**config.mk**
```make
export PLATFORM = ihp-sg13g2
export DESIGN_NAME = pet_text_renderer_flat
export DESIGN_NICKNAME = d
export VERILOG_FILES = /design/src/rtl/pet_text_renderer_if.sv /design/src/rtl/pet_text_renderer.sv /design/src/flat_wrapper.sv
export SDC_FILE = /design/constraint.sdc
export NUM_CORES = 1
export LEC_CHECK = 0
export ABC_AREA = 1
export BUFFER_PORTS_ARGS = -buffer_cell sg13g2_buf_2
export CAP_MARGIN = 20
export CORE_ASPECT_RATIO = 1.5
export CORE_MARGIN = 20
export CORE_UTILIZATION = 55
export CTS_BUF_LIST = sg13g2_buf_4
export CTS_CLUSTER_SIZE = 5
export DETAILED_ROUTE_END_ITERATION = 7
export PLACE_DENSITY = 0.83
export SYNTH_ARGS = -nofsm -noshare
export SYNTH_HDL_FRONTEND = slang
export SYNTH_SLANG_ARGS = --single-unit
```
**constraint.sdc**
```tcl
create_clock -name clk -period 1.6 [get_ports clk]
set_clock_uncertainty 0.1 [all_clocks]
set_input_delay 0.32 -clock clk [delete_from_list [all_inputs] [get_ports clk]]
set_output_delay 0.32 -clock clk [all_outputs]
set_load 0.1 [all_outputs]
```
**src/rtl/pet_text_renderer_if.sv**
```systemverilog
// Signal bundle between the VGA timing generator, video RAM, font ROM and the
// PET text renderer. The renderer takes the slave view; the timing/memory side takes the master view.
interface pet_text_renderer_if;
  logic [9:0] x;
  logic [9:0] y;
  logic       active;
  logic       h_sync_in;
  logic       v_sync_in;
  logic       blanking_start;
  logic [9:0] vram_addr;
  logic [7:0] vram_data;
  logic [9:0] font_addr;
  logic [7:0] font_data;
  logic       cursor_en;
  logic [9:0] cursor_addr;
  logic       pixel;
  logic       h_sync;
  logic       v_sync;
  logic       de;

  modport slave (
    input  x, y, active, h_sync_in, v_sync_in, blanking_start,
    input  vram_data, font_data, cursor_en, cursor_addr,
    output vram_addr, font_addr, pixel, h_sync, v_sync, de
  );

  modport master (
    output x, y, active, h_sync_in, v_sync_in, blanking_start,
    output vram_data, font_data, cursor_en, cursor_addr,
    input  vram_addr, font_addr, pixel, h_sync, v_sync, de
  );
endinterface

```
**src/rtl/pet_text_renderer.sv**
```systemverilog
// 40x25 PET-style text renderer: 5-stage pipeline through synchronous VRAM and
// font ROM, producing a monochrome pixel with syncs/de delayed to match.
module pet_text_renderer #(
  parameter int V_OFFSET     = 40,
  parameter int COLS         = 40,
  parameter int BLINK_FRAMES = 30
) (
  input  logic                 clk,
  input  logic                 rst,
  pet_text_renderer_if.slave   bus
);

  localparam logic [9:0] Y_LO       = 10'(V_OFFSET);
  localparam logic [9:0] Y_HI       = 10'(V_OFFSET + 400);
  localparam logic [5:0] BLINK_LAST = 6'(BLINK_FRAMES - 1);

  // Window decode
  logic       in_text;
  logic [9:0] yt;
  logic [4:0] row;
  logic [5:0] col;
  logic [2:0] grow;
  logic [2:0] bsel;
  logic [9:0] cell_addr;

  assign in_text = bus.active && (bus.y >= Y_LO) && (bus.y < Y_HI);
  assign yt      = bus.y - Y_LO;
  assign row     = yt[8:4];
  assign grow    = yt[3:1];
  assign col     = bus.x[9:4];
  assign bsel    = 3'd7 - bus.x[3:1];

  generate
    if (COLS == 40) begin : g_addr40
      assign cell_addr = {row, 5'b0} + {2'b0, row, 3'b0} + {4'b0, col};
    end else begin : g_addr_gen
      assign cell_addr = 10'(row) * 10'(COLS) + {4'b0, col};
    end
  endgenerate

  logic unused_bits;
  assign unused_bits = &{1'b0, yt[9], yt[0], bus.x[0]};

  // Pipeline registers
  logic [9:0] vram_addr_q, vram_addr_d;
  logic [9:0] font_addr_q, font_addr_d;
  logic       pixel_q, pixel_d;

  logic       s1_in_q, s1_in_d, s1_match_q, s1_match_d;
  logic [2:0] s1_bsel_q, s1_bsel_d, s1_grow_q, s1_grow_d;
  logic       s2_in_q, s2_in_d, s2_match_q, s2_match_d;
  logic [2:0] s2_bsel_q, s2_bsel_d, s2_grow_q, s2_grow_d;
  logic       s3_in_q, s3_in_d, s3_match_q, s3_match_d, s3_rev_q, s3_rev_d;
  logic [2:0] s3_bsel_q, s3_bsel_d;
  logic       s4_in_q, s4_in_d, s4_match_q, s4_match_d, s4_rev_q, s4_rev_d;
  logic [2:0] s4_bsel_q, s4_bsel_d;

  logic [4:0] hs_q, hs_d, vs_q, vs_d, de_q, de_d;
  logic [5:0] blink_cnt_q, blink_cnt_d;
  logic       blink_phase_q, blink_phase_d;

  always_comb begin
    // S1: address generation; the address holds outside the window
    vram_addr_d = in_text ? cell_addr : vram_addr_q;
    s1_in_d     = in_text;
    s1_bsel_d   = bsel;
    s1_grow_d   = grow;
    s1_match_d  = (cell_addr == bus.cursor_addr);

    // S2: RAM read in flight
    s2_in_d     = s1_in_q;
    s2_bsel_d   = s1_bsel_q;
    s2_grow_d   = s1_grow_q;
    s2_match_d  = s1_match_q;

    // S3: character code arrives, build glyph row address
    font_addr_d = {bus.vram_data[6:0], s2_grow_q};
    s3_rev_d    = bus.vram_data[7];
    s3_in_d     = s2_in_q;
    s3_bsel_d   = s2_bsel_q;
    s3_match_d  = s2_match_q;

    // S4: ROM read in flight
    s4_in_d     = s3_in_q;
    s4_bsel_d   = s3_bsel_q;
    s4_match_d  = s3_match_q;
    s4_rev_d    = s3_rev_q;

    // S5: reverse video and cursor are both XOR terms, so they cancel on a cursor cell
    pixel_d = s4_in_q & (bus.font_data[s4_bsel_q] ^ s4_rev_q ^
                         (bus.cursor_en & s4_match_q & blink_phase_q));

    hs_d = {hs_q[3:0], bus.h_sync_in};
    vs_d = {vs_q[3:0], bus.v_sync_in};
    de_d = {de_q[3:0], bus.active};

    blink_cnt_d   = blink_cnt_q;
    blink_phase_d = blink_phase_q;
    if (bus.blanking_start) begin
      if (blink_cnt_q == BLINK_LAST) begin
        blink_cnt_d   = '0;
        blink_phase_d = ~blink_phase_q;
      end else begin
        blink_cnt_d = blink_cnt_q + 6'd1;
      end
    end
  end

  always_ff @(posedge clk) begin
    if (rst) begin
      vram_addr_q   <= '0;
      font_addr_q   <= '0;
      pixel_q       <= 1'b0;
      s1_in_q       <= 1'b0;
      s1_match_q    <= 1'b0;
      s1_bsel_q     <= '0;
      s1_grow_q     <= '0;
      s2_in_q       <= 1'b0;
      s2_match_q    <= 1'b0;
      s2_bsel_q     <= '0;
      s2_grow_q     <= '0;
      s3_in_q       <= 1'b0;
      s3_match_q    <= 1'b0;
      s3_rev_q      <= 1'b0;
      s3_bsel_q     <= '0;
      s4_in_q       <= 1'b0;
      s4_match_q    <= 1'b0;
      s4_rev_q      <= 1'b0;
      s4_bsel_q     <= '0;
      hs_q          <= '1;
      vs_q          <= '1;
      de_q          <= '0;
      blink_cnt_q   <= '0;
      blink_phase_q <= 1'b1;
    end else begin
      vram_addr_q   <= vram_addr_d;
      font_addr_q   <= font_addr_d;
      pixel_q       <= pixel_d;
      s1_in_q       <= s1_in_d;
      s1_match_q    <= s1_match_d;
      s1_bsel_q     <= s1_bsel_d;
      s1_grow_q     <= s1_grow_d;
      s2_in_q       <= s2_in_d;
      s2_match_q    <= s2_match_d;
      s2_bsel_q     <= s2_bsel_d;
      s2_grow_q     <= s2_grow_d;
      s3_in_q       <= s3_in_d;
      s3_match_q    <= s3_match_d;
      s3_rev_q      <= s3_rev_d;
      s3_bsel_q     <= s3_bsel_d;
      s4_in_q       <= s4_in_d;
      s4_match_q    <= s4_match_d;
      s4_rev_q      <= s4_rev_d;
      s4_bsel_q     <= s4_bsel_d;
      hs_q          <= hs_d;
      vs_q          <= vs_d;
      de_q          <= de_d;
      blink_cnt_q   <= blink_cnt_d;
      blink_phase_q <= blink_phase_d;
    end
  end

  assign bus.vram_addr = vram_addr_q;
  assign bus.font_addr = font_addr_q;
  assign bus.pixel     = pixel_q;
  assign bus.h_sync    = hs_q[4];
  assign bus.v_sync    = vs_q[4];
  assign bus.de        = de_q[4];

endmodule

```
**src/flat_wrapper.sv**
```systemverilog
// flat-port wrapper written by rule: the top's interface ports become plain ports
module pet_text_renderer_flat 
#(
  parameter int V_OFFSET     = 40,
  parameter int COLS         = 40,
  parameter int BLINK_FRAMES = 30
)
  (clk, rst, bus_x, bus_y, bus_active, bus_h_sync_in, bus_v_sync_in, bus_blanking_start, bus_vram_data, bus_font_data, bus_cursor_en, bus_cursor_addr, bus_vram_addr, bus_font_addr, bus_pixel, bus_h_sync, bus_v_sync, bus_de);
  pet_text_renderer_if bus_i ();
  input  logic clk;
  input  logic rst;
  input wire logic [$bits(bus_i.x)-1:0] bus_x;
  input wire logic [$bits(bus_i.y)-1:0] bus_y;
  input wire logic [$bits(bus_i.active)-1:0] bus_active;
  input wire logic [$bits(bus_i.h_sync_in)-1:0] bus_h_sync_in;
  input wire logic [$bits(bus_i.v_sync_in)-1:0] bus_v_sync_in;
  input wire logic [$bits(bus_i.blanking_start)-1:0] bus_blanking_start;
  input wire logic [$bits(bus_i.vram_data)-1:0] bus_vram_data;
  input wire logic [$bits(bus_i.font_data)-1:0] bus_font_data;
  input wire logic [$bits(bus_i.cursor_en)-1:0] bus_cursor_en;
  input wire logic [$bits(bus_i.cursor_addr)-1:0] bus_cursor_addr;
  output wire logic [$bits(bus_i.vram_addr)-1:0] bus_vram_addr;
  output wire logic [$bits(bus_i.font_addr)-1:0] bus_font_addr;
  output wire logic [$bits(bus_i.pixel)-1:0] bus_pixel;
  output wire logic [$bits(bus_i.h_sync)-1:0] bus_h_sync;
  output wire logic [$bits(bus_i.v_sync)-1:0] bus_v_sync;
  output wire logic [$bits(bus_i.de)-1:0] bus_de;
  assign bus_i.x = bus_x;
  assign bus_i.y = bus_y;
  assign bus_i.active = bus_active;
  assign bus_i.h_sync_in = bus_h_sync_in;
  assign bus_i.v_sync_in = bus_v_sync_in;
  assign bus_i.blanking_start = bus_blanking_start;
  assign bus_i.vram_data = bus_vram_data;
  assign bus_i.font_data = bus_font_data;
  assign bus_i.cursor_en = bus_cursor_en;
  assign bus_i.cursor_addr = bus_cursor_addr;
  assign bus_vram_addr = bus_i.vram_addr;
  assign bus_font_addr = bus_i.font_addr;
  assign bus_pixel = bus_i.pixel;
  assign bus_h_sync = bus_i.h_sync;
  assign bus_v_sync = bus_i.v_sync;
  assign bus_de = bus_i.de;
  pet_text_renderer #(.V_OFFSET(V_OFFSET), .COLS(COLS), .BLINK_FRAMES(BLINK_FRAMES)) u_core (.clk(clk), .rst(rst), .bus(bus_i));
endmodule
```
**Yosys cells after proc, flatten, opt, wreduce, memory -nomap -nowiden**

Index checks and enable logic that the tools add are counted.

- Bits in registers: 71
- Input bits: 53
- Word-level logic and storage cells: 46

- $add $sub $neg: 5
- Order comparisons: 3
- Equality and inequality tests: 2
- Mux-type cells: 3
- Bitwise gates (word level): 6
- Reduce and logical (&&, ||, !) cells: 3

Operators by type and width:

| operator | number |
|---|---|
| $add A10 B6 Y10 | 1 |
| $add A10 B8 Y10 | 1 |
| $eq A10 B10 Y1 | 1 |
| $ge A10 B6 Y1 const B | 1 |
| $lt A10 B9 Y1 const B | 1 |
| $sub A9 B6 Y9 const B | 1 |
| $add A6 B1 Y6 const B | 1 |
| $eq A6 B5 Y1 const B | 1 |
| $mux W6 | 1 |
| $lt A3 B4 Y1 const B | 1 |
| $and A1 B1 Y1 | 3 |
| $bmux W1 S3 | 1 |
| $sub A3 B3 Y3 const A | 1 |
| $logic_and A1 B1 Y1 | 2 |
| $reduce_and A2 Y1 | 1 |
| $xor A1 B1 Y1 | 2 |
| $mux W1 | 1 |
| $not A1 Y1 | 1 |

**Logic depth before layout (Yosys ltp)**

Gate-level depths: netlist of the first run.

- Depth after elaboration: 5
- Gate-level depth with buffers: 16
- Gate-level depth less buffers: 16

**Worst setup path before layout of the first run**

No wires, ideal clock.

- Path kind: input port to flip-flop
- Start: input port bus_y[3]
- End: register u_core.s1_match_q
- Library setup time: 122 ps
- Data arrival time: 1299 ps
- Path slack: 79 ps
- Stages: 15
- Buffers on the path: 0
- Cells stage by stage: nor2_2 -> nor2_2 -> nor2_2 -> nand3_1 -> nand2_2 -> nand2_2 -> nand3_1 -> nand2_2 -> nor2_2 -> nand2_2 -> nand2_1 -> nand2_1 -> nand3b_1 -> nand2_1 -> nor2_1

- Longest elaborated chain between the ends: 4

Ends and longest elaborated chain:

| element | line | text |
|---|---|---|
| start: declaration | flat_wrapper.sv:13 | `input wire logic [$bits(bus_i.y)-1:0] bus_y;` |
| $sub A9 B6 Y9 | pet_text_renderer.sv:27 | `assign yt = bus.y - Y_LO;` |
| $add A10 B8 Y10 | pet_text_renderer.sv:35 | `assign cell_addr = {row, 5'b0} + {2'b0, row, 3'b0} + {4'b0, col};` |
| $add A10 B6 Y10 | pet_text_renderer.sv:35 |  |
| $eq A10 B10 Y1 | pet_text_renderer.sv:68 | `s1_match_d = (cell_addr == bus.cursor_addr);` |
| end signal: assignment | pet_text_renderer.sv:140 | `s1_match_q <= s1_match_d;` |
| end: declaration | pet_text_renderer.sv:49 | `logic s1_in_q, s1_in_d, s1_match_q, s1_match_d;` |

No other way between the ends.
A chain may end at the register's enable or synchronous reset.

**Final worst setup path of the first run**

Same ends and word-level chain as after synthesis.

==> run metrics, run 1 <==
First DRT Iteration DRCs=128; Tot Pwr=3.73 mW; crit share post-route=98.3%; VDD IR max=3.05 mV; post-synth top area cell=dfrbpq_1; largest net degree at the start of global routing=17; DP HPWL=7920 um; YS warnings=1; RSZ-0062 raised after global routing=true; final design utilization=75.3%; Max transition margin=91.0%; worst hold path class=in -> reg; ant diodes=0; internal power=3.02 mW; nets=597; slowest stage delay, CP=0.17 ns; Worst-Margin Slew=0.226 ns; vias per cell=4.62; r2r setup slk=0.48 ns; Synth Cell Area=5780 um2; Cell Chain, Critical Path=buf_2, nor2_2, xnor2_1, nand2_1, a21oi_2, nand2b_1, nand2_1, xnor2_1, nor2_1, nand3_1, nor2_1, nand3_1, nor2_2; initial antenna violation count=0; ANT nets after route=0; CTS tree=done; clock share of power=21.1%; TritonCTS Buffers=17; clk buf depth=2; Routed WL=9690 um; WP data required=1.65 ns; busiest grt layer=Metal2; htree depth=4; worst skew pair latency=0.28 ns; #FFs+latches synth=71; global-route wire length before repair=15,100 um; DRT Pass-1 Iters=5; CP max-delay cell=xnor2_1; fin. max-slew vios=0; I/O pin total=77; CTS Root Cell=buf_4; vias in the first global route=2,503; Metal3 Track Usage GR=8.43%; GRT Util Overall=6.73%; die span in x=124 um; Tmin final=1.57 ns; Fill cells=458; Die Ht=166 um; post-synthesis to final-layout area growth=31.6%; routing usage on Metal2=20.3%; grt ovf=0; Initial Util=57.2%; commonest non-fill, non-tap cell in the layout=buf_2; post-synthesis sequential area ratio=60.2%; Worst setup EP type=flop; Seq pwr share=65.7%; average wire per standard cell=17.6 um; DR vias=2,546; gpl congestion=0.530; Setup Crit Path Kind=in -> reg; # hold bufs at CTS=0; final setup violating endpoints=0; DRC errors left=0; Sink Count=71; violated checks=fanout limit; fraction of layout cells with a size suffix above 1=21.1%; Netlist cell types=20; status=finished, violations left; WP data arrival=1.62 ns; Metal4 usage=0%; Final Instance Count excl. Fillers=551; PortBufs=74; combinational share of power=13.2%; final hold slack=0.0535 ns; TAP cells=0; Sw Share=19.1%; multi-input logic area=2090 um2; Synth Instances=339; storage element area=3480 um2; most frequent cells in the layout=buf_2, dfrbpq_1, tiehi, buf_1, inv_1; pins over their fanout limit=1; leakage power=197 nW; clock slew at reported path FFs=0.04 ns; Synth Area per Inst=17.0 um2; area share of the largest cell type after synthesis=60.2%; synth top area cells=dfrbpq_1, nor2b_1, nand2_1; placed insts=521; die area=20,500 um2; Worst Setup Start Kind=input pin; Max Freq=0.636 GHz; NetSw=711 uW; total of max-cap violations=0; Final Hold Violating Endpoints=0; worst-path fanout max=4; Power Density=490 nW/um2; Core ar.=10,100 um2; Placement Rows=32
critical path: cells and delay by family:
family                    cells  cell delay, ns
buffers and inverters         1            0.08
xor gates and xnor gates      2            0.27
and+or+nand+nor               9            0.85
AOI/OAI and AO/OA             1            0.10
power groups by stage:
stage          logic, mW  clock network [mW]  registers, mW
5_1_grt            0.539               0.885           2.45
6_report           0.491               0.787           2.45
2_1_floorplan      0.223                   0           2.57
3_5_place_dp       0.472                   0           2.48
3_3_place_gp       0.457                   0           2.47
4_1_cts            0.474               0.814           2.45
flip-flops by register name (all words and copies together), names as in the netlist, 5 cells and up:
name	cells
u_core.de_q	5
u_core.blink_cnt_q	6
u_core.hs_q	5
u_core.vs_q	5
u_core.bus.font_addr	10
u_core.bus.vram_addr	10
layout make-up:
type	count	share of cell area (%)
multi-input cells	225	27.5
clock inverters	9	0.644
flip-flops and latches	71	45.8
inverters	34	2.43
clock buffers	17	3.25
tie cells	71	6.78
repair buffers	124	13.6
timing repair:
action,4_1_cts,5_1_grt
gates resized for setup,0,12
setup endpoints to repair,0,2
setup buffers,0,4
through the flow:
step	setup TNS (ns)	cell area [um2]	setup slack, ns
after CTS	0	7530	0.0715
after global routing	-0.0694	7600	-0.0694
after detailed placement	-0.605	7230	-0.225
final	0	7600	0.0279
after global placement	-0.346	7230	-0.175
after floorplan	0	6290	0.0791
cell families (layout without fill, tap and decap cells):
logic type                after synthesis  after routing  synth area share (%)
other                                   1             71                 0.126
and+or+nand+nor                       171            171                  25.6
DFF                                    71             71                  60.2
buffers and inverters                  42            184                  4.21
AOI/OAI and AO/OA                      41             41                  6.63
xor gates and xnor gates               13             13                  3.27
synthesized netlist by cell type, drive strengths merged:
master	instances
xor2	3
xnor2	10
buf	8
nand2b	14
and3	2
nor2	23
dfrbpq	71
inv	34
nor3	5
a21oi	20
nand2	52
o21ai	21
nand3b	3
nand3	27
nor2b	43
nor4	2
tiehi	1
final timing paths:
path / from / endpoint / cells after the start
worst min-delay path: bus_x[2] / u_core.s1_bsel_q[1] / 2
worst max register to register: u_core.s4_bsel_q[0] / u_core.bus.pixel / 7
worst min register to register: u_core.s2_bsel_q[2] / u_core.s3_bsel_q[2] / 1
worst max-delay path: bus_y[3] / u_core.s1_match_q / 13
per-layer routing:
layer / routed length [um] / share of wire [%]
Metal2: 6190 / 64
Metal3: 3290 / 34
Metal4: 210 / 2.2
Metal5: 0 / 0
Power figures use the tool's default switching activity.
==> run 2: changes to the inputs <==
RECOVER_POWER = 100   (was not set)
TNS_END_PERCENT = 10   (was not set)
==> run 2 against run 1 <==
Against the previous run:
- the run still ends with fanout limit unresolved
- critical endpoint unchanged
- sequential power about the same
- critical path depth unchanged
- sequential share of layout area increased by 0.27 points
- non-clock buffer count unchanged
- total power decreased by 0.14%
- largest cell class unchanged
- combinational power decreased by 1%
- global-route usage unchanged
==> run metrics, run 2 (same netlist as run 1, synthesis figures left out) <==
status=finished, violations left (unchanged); violated checks=fanout limit (unchanged); # hold bufs at CTS=0 (unchanged); slowest stage delay, CP=0.17 ns (about the same); WP data required=1.65 ns (about the same); worst skew pair latency=0.28 ns (about the same); clock share of power=21.2% (was 21.1%); final setup violating endpoints=0 (unchanged); Die Ht=166 um (unchanged); DR vias=2,555 (was 2,546); combinational share of power=13.0% (was 13.2%); average wire per standard cell=17.6 um (about the same); I/O pin total=77 (unchanged); Max Freq=0.636 GHz (about the same); Routed WL=9680 um (was 9690 um); Tmin final=1.57 ns (about the same); Fill cells=469 (was 458); Cell Chain, Critical Path=buf_2, nor2_2, xnor2_1, nand2_1, a21oi_2, nand2b_1, nand2_1, xnor2_1, nor2_1, nand3_1, nor2_1, nand3_1, nor2_2 (unchanged); sum of routed wire segments on Metal2=6170 um (was 6190 um); start of the worst register-to-register path=u_core.s4_bsel_q[0] (unchanged); Final Hold Violating Endpoints=0 (unchanged); global-route wire length before repair=15,100 um (unchanged); Seq pwr share=65.8% (was 65.7%); internal power=3.01 mW (was 3.02 mW); clk buf depth=2 (unchanged); nets=597 (unchanged); pins over their fanout limit=1 (unchanged); fin worst setup slack=0.0276 ns (was 0.0279 ns); CP max-delay cell=xnor2_1 (unchanged); DRC errors left=0 (unchanged); RSZ-0062 raised after global routing=true (unchanged); DR WL Metal3=3300 um (was 3290 um); fin area=7560 um2 (was 7600 um2); ANT nets after route=0 (unchanged); First DRT Iteration DRCs=102 (was 128); grt ovf=0 (unchanged); Power Density=493 nW/um2 (was 490 nW/um2); die span in x=124 um (unchanged); Worst Setup Start Kind=input pin (unchanged); WP data arrival=1.63 ns (was 1.62 ns); DP HPWL=7920 um (unchanged); largest net degree at the start of global routing=17 (unchanged); vias per cell=4.64 (was 4.62); worst hold path class=in -> reg (unchanged); DP Area=7230 um2 (unchanged); Worst-Margin Slew=0.445 ns (was 0.226 ns); commonest non-fill, non-tap cell in the layout=buf_1 (was buf_2); Sw Share=19.1% (about the same); CTS Root Cell=buf_4 (unchanged); GRT Util Overall=6.73% (unchanged); leakage power=197 nW (about the same); pre-CTS setup slack=-0.225 ns (unchanged); gpl congestion=0.530 (unchanged); ant diodes=0 (unchanged); crit path from=bus_y[3] (unchanged); Total Negative Setup Slacks=0 ns (unchanged); clock slew at reported path FFs=0.04 ns (about the same); Sink Count=71 (unchanged); hold path start=bus_x[2] (unchanged); total of max-cap violations=0 (unchanged); CTS tree=done (unchanged); post-synthesis to final-layout area growth=30.8% (was 31.6%); Setup Crit Path Kind=in -> reg (unchanged); vias in the first global route=2,503 (unchanged); DRT Pass-1 Iters=4 (was 5); die area=20,500 um2 (unchanged); htree depth=4 (unchanged); max layer used=Metal4 (unchanged); crit share post-route=98.3% (about the same); initial antenna violation count=0 (unchanged); Core ar.=10,100 um2 (unchanged); Max transition margin=82.2% (was 91.0%); TAP cells=0 (unchanged); Final Instance Count excl. Fillers=551 (unchanged); most frequent cells in the layout=buf_1, dfrbpq_1, tiehi, buf_2, inv_1 (was buf_2, dfrbpq_1, tiehi, buf_1, inv_1); delay-heaviest family, CP=simple AND/OR/NAND/NOR gates (unchanged); fraction of layout cells with a size suffix above 1=16.5% (was 21.1%); VDD IR max=3.03 mV (was 3.05 mV); Initial Util=57.2% (unchanged); placed insts=521 (unchanged); r2r setup slk=0.49 ns (was 0.48 ns); Worst setup EP type=flop (unchanged); multi-input logic area=2090 um2 (unchanged); PortBufs=74 (unchanged); CP bufs+invs=1 (unchanged); TritonCTS Buffers=17 (unchanged); worst-path fanout max=4 (unchanged); Placement Rows=32 (unchanged); NetSw=713 uW (was 711 uW); Metal4 WL=201 um (was 210 um); fin. max-slew vios=0 (unchanged); storage element area=3480 um2 (unchanged)
-- run 2: cell types whose count changed in the layout (fill, tap and decap cells not counted) --
cell	change
buf_1	+25
buf_2	-25
-- run 2: metrics by stage --
step	utilization [%]	hold WS (ns)	power, mW
6_report	74.8	0.0514	3.72
5_1_grt	74.8	0.0171	3.87
4_1_cts	74.5	0.0376	3.74
3_5_place_dp	71.6	0.148	2.95
3_3_place_gp	71.6	0.148	2.93
2_1_floorplan	-	0.146	2.80
-- run 2: area by class of cell --
cell class,count,share of cell area (%)
Clock buffer,17,3.27
Clock inverter,9,0.648
Inverter,34,2.45
Multi-Input combinational cell,225,27.7
Sequential cell,71,46.0
Tie cell,71,6.82
Timing Repair Buffer,124,13.1
-- run 2: repair_timing --
item	CTS	global route
endpoints found under the setup margin	0	2
gates resized for setup	0	12
setup buffers	0	4
-- run 2: layer usage --
metal / global-route usage [%] / vias to the layer above
Metal2: 20.3 / 1040
Metal3: 8.43 / 34
Metal4: 0 / 0
Metal5: 0 / -
Metal1: - / 1481
-- run 2: final timing paths --
kind,cells after the start,endpoint
max reg2reg,6,u_core.bus.pixel
min,2,u_core.s1_bsel_q[1]
max,13,u_core.s1_match_q
min reg2reg,1,u_core.s3_bsel_q[2]
-- run 2: power by group through the flow --
stage	combinational, mW	clock, mW	sequential (mW)
2_1_floorplan	0.223	0	2.57
3_3_place_gp	0.457	0	2.47
3_5_place_dp	0.472	0	2.48
4_1_cts	0.474	0.814	2.45
5_1_grt	0.532	0.885	2.45
6_report	0.484	0.790	2.45
==> run 3: changes to the inputs <==
ABC_AREA = 0   (was 1)
CORE_UTILIZATION = 56   (was 55)
==> run 3 against run 2 <==
Against the previous run:
- maximum frequency decreased by 1.5%
- worst hold slack better by 0.0053 ns
- sequential share of layout area decreased by 2.6 points
- critical path type unchanged
- largest power group unchanged
- combinational power down 1%
- total power about the same
- core utilization up 0.43 points
- via count up 1.4%
- die area grew 3.4%
- first-iteration DRC count grew 19%
- highest routed layer unchanged
- the flow still finishes with violations (fanout limit)
==> run metrics, run 3 <==
htree depth=4 (unchanged); r2r setup slk=0.48 ns (was 0.49 ns); Critical R2R Capture=u_core.blink_phase_q (was u_core.bus.pixel); Die Ht=168 um (was 166 um); multi-input logic area=2400 um2 (was 2090 um2); DRC errors left=0 (unchanged); violated checks=fanout limit (unchanged); Worst-Margin Slew=0.440 ns (was 0.445 ns); #FFs+latches synth=71 (unchanged); storage element area=3480 um2 (unchanged); Sink Count=71 (unchanged); DR vias=2,592 (was 2,555); vias in the first global route=2,672 (was 2,503); Initial Util=57.8% (was 57.2%); Placement Rows=33 (was 32); leakage power=205 nW (was 197 nW); CTS Root Cell=buf_4 (unchanged); CP max-delay cell=a21o_2 (was xnor2_1); Power Density=464 nW/um2 (was 493 nW/um2); die area=21,200 um2 (was 20,500 um2); Routed WL=10,600 um (was 9680 um); start of the worst register-to-register path=u_core.blink_cnt_q[2] (was u_core.s4_bsel_q[0]); Fill cells=505 (was 469); slowest stage delay, CP=0.19 ns (was 0.17 ns); Worst Setup Start Kind=input pin (unchanged); RSZ-0062 raised after global routing=true (unchanged); VDD IR max=4.69 mV (was 3.03 mV); Sw Share=18.4% (was 19.1%); nets=599 (was 597); post-synth top area cell=dfrbpq_1 (unchanged); worst skew pair latency=0.28 ns (about the same); clock slew at reported path FFs=0.04 ns (about the same); global-route wire length before repair=16,900 um (was 15,100 um); vias per cell=4.69 (was 4.64); Total Negative Setup Slacks=0 ns (unchanged); status=finished, violations left (unchanged); average wire per standard cell=19.2 um (was 17.6 um); Synth Area per Inst=19.2 um2 (was 17.0 um2); top-count cell post-synth=dfrbpq_1 (unchanged); clock share of power=21.4% (was 21.2%); die span in x=126 um (was 124 um); gpl congestion=0.501 (was 0.530); ANT nets after route=0 (unchanged); DP HPWL=8750 um (was 7920 um); internal power=3.04 mW (was 3.01 mW); YS warnings=1 (unchanged); WP data required=1.65 ns (about the same); Tot Pwr=3.72 mW (about the same); fraction of layout cells with a size suffix above 1=15.6% (was 16.5%); Netlist cell types=35 (was 20); PortBufs=74 (unchanged); hold path start=bus_x[1] (was bus_x[2]); CP most frequent cell=a22oi_1; Seq pwr share=65.8% (about the same); worst-path fanout max=6 (was 4); combinational share of power=12.8% (was 13.0%); TritonCTS Buffers=17 (unchanged); most frequent cells in the layout=buf_1, dfrbpq_1, tiehi, buf_2, nor2b_1 (was buf_1, dfrbpq_1, tiehi, buf_2, inv_1); Worst path depth=10 (was 13); I/O pin total=77 (unchanged); Tmin final=1.60 ns (was 1.57 ns); Top FF cell, synth=dfrbpq_1 (unchanged); final setup violating endpoints=0 (unchanged); Worst setup EP type=flop (unchanged); Synth Cell Area=6160 um2 (was 5780 um2); post-synthesis to final-layout area growth=30.1% (was 30.8%); pins over their fanout limit=1 (unchanged); fin. max-slew vios=0 (unchanged); grt ovf=0 (unchanged); Final Hold Violating Endpoints=0 (unchanged); TAP cells=0 (unchanged); crit share post-route=99.8% (was 98.3%); First DRT Iteration DRCs=121 (was 102); Core ar.=10,700 um2 (was 10,100 um2); Critical Path Sink=u_core.s1_match_q (unchanged); Max Freq=0.627 GHz (was 0.636 GHz); Max transition margin=82.5% (was 82.2%); commonest non-fill, non-tap cell in the layout=buf_1 (unchanged); CP bufs+invs=1 (unchanged); post-synthesis sequential area ratio=56.4% (was 60.2%); synth top area cells=dfrbpq_1, nor2b_1, xnor2_1 (was dfrbpq_1, nor2b_1, nand2_1); Setup Crit Path Kind=in -> reg (unchanged); Worst Reg-to-Reg Cells=4 (was 6); largest net degree at the start of global routing=17 (unchanged); DRT Pass-1 Iters=4 (unchanged); Post-synth top cells=dfrbpq_1, nor2b_1, nor2_1, nor3_1 (was dfrbpq_1, nand2_1, nor2b_1, inv_1, nand3_1); area share of the largest cell type after synthesis=56.4% (was 60.2%); GRT Util Overall=7.27% (was 6.73%); delay-heaviest family, CP=compound AO/OA/AOI/OAI gates (was simple AND/OR/NAND/NOR gates); initial antenna violation count=0 (unchanged); Cell Chain, Critical Path=buf_4, nand2b_1, mux2_1, a22oi_1, nand3_1, a21o_2, a22oi_1, o21ai_1, a221oi_1, and4_1 (was buf_2, nor2_2, xnor2_1, nand2_1, a21oi_2, nand2b_1, nand2_1, xnor2_1, nor2_1, nand3_1, nor2_1, nand3_1, nor2_2); WP data arrival=1.65 ns (was 1.63 ns); worst hold path class=in -> reg (unchanged); crit path from=bus_y[5] (was bus_y[3]); Synth Instances=321 (was 339); ant diodes=0 (unchanged); total of max-cap violations=0 (unchanged); clk buf depth=2 (unchanged); CTS tree=done (unchanged); NetSw=686 uW (was 713 uW)
==> run 3: cell types whose count changed after synthesis, sizes merged, moves of 10 or more <==
cell,previous run,this run
nor3,5,15
inv,34,9
nand3,27,9
xor2,3,13
mux2,0,11
or2,0,13
nand2,52,14
==> run 3: worst register-to-register path, stage delays in order (launching register included) <==
cell and delay, ns:
dfrbpq_1 0.23, nand4_1 0.17, nor4_1 0.27, xnor2_1 0.16, nand2_1 0.07
==> run 3: layout make-up <==
class | count | area share, %
clock inverter | 9 | 0.611
clock buffer | 17 | 3.08
inverter | 9 | 0.634
timing repair buffer | 153 | 16.0
multi-input combinational | 223 | 29.9
sequential | 71 | 43.4
tie | 71 | 6.43
==> run 3: worst min-delay path by stage <==
| stage | endpoint | slack (ns) | cells after the start |
|---|---|---|---|
| after floorplan | u_core.bus.font_addr[0] | 0.15 | 1 |
| after global placement | u_core.s4_in_q | 0.15 | 1 |
| after detailed placement | u_core.s2_grow_q[2] | 0.15 | 1 |
| after CTS | u_core.s1_bsel_q[0] | 0.04 | 2 |
| after global routing | u_core.s1_bsel_q[0] | 0.03 | 2 |
| final | u_core.s1_bsel_q[0] | 0.06 | 2 |
==> run 3: logic make-up after synthesis <==
kind of cell    after synthesis  synth area share, %
simple gates                148                 21.5
flops                        71                 56.4
compound gates               35                 5.77
xor+xnor                     27                 6.36
buf+inv                      26                 5.33
mux                          13                 4.50
other cells                   1                0.118
==> run 3: repair_timing <==
action / 4_1_cts / 5_1_grt
setup buffers: 5 / 3
setup endpoints to repair: 1 / 3
pin swaps: 5 / 20
resized for setup: 1 / 14
hold buffers: 0 / 0
endpoints found under the hold margin: 0 / 0
==> run 3: routing by layer <==
metal,GRT usage [%],vias to the layer above,routed length (um)
Metal1,-,1512,-
Metal4,0.0665,0,370
Metal5,0,-,0
Metal3,8.26,60,3230
Metal2,22.6,1020,7030
==> run 3: through the flow <==
step | hold WS (ns) | util (%) | std cells | area (um2) | worst slack [ns]
floorplan | 0.146 | - | 391 | 6670 | -0.137
global placement | 0.148 | 71.5 | 519 | 7620 | -0.265
detailed placement | 0.148 | 71.5 | 519 | 7620 | -0.340
CTS | 0.0421 | 74.7 | 550 | 7960 | 0.00124
global route | 0.0307 | 75.2 | 553 | 8020 | -0.0561
finish | 0.0567 | 75.2 | 553 | 8020 | 0.00396
==> run 3: power by group through the flow <==
stage | registers, mW | clock network, mW | logic (mW)
floorplan | 2.56 | 0 | 0.238
global placement | 2.47 | 0 | 0.449
detailed placement | 2.48 | 0 | 0.464
CTS | 2.45 | 0.821 | 0.470
global route | 2.45 | 0.883 | 0.523
finish | 2.45 | 0.795 | 0.478
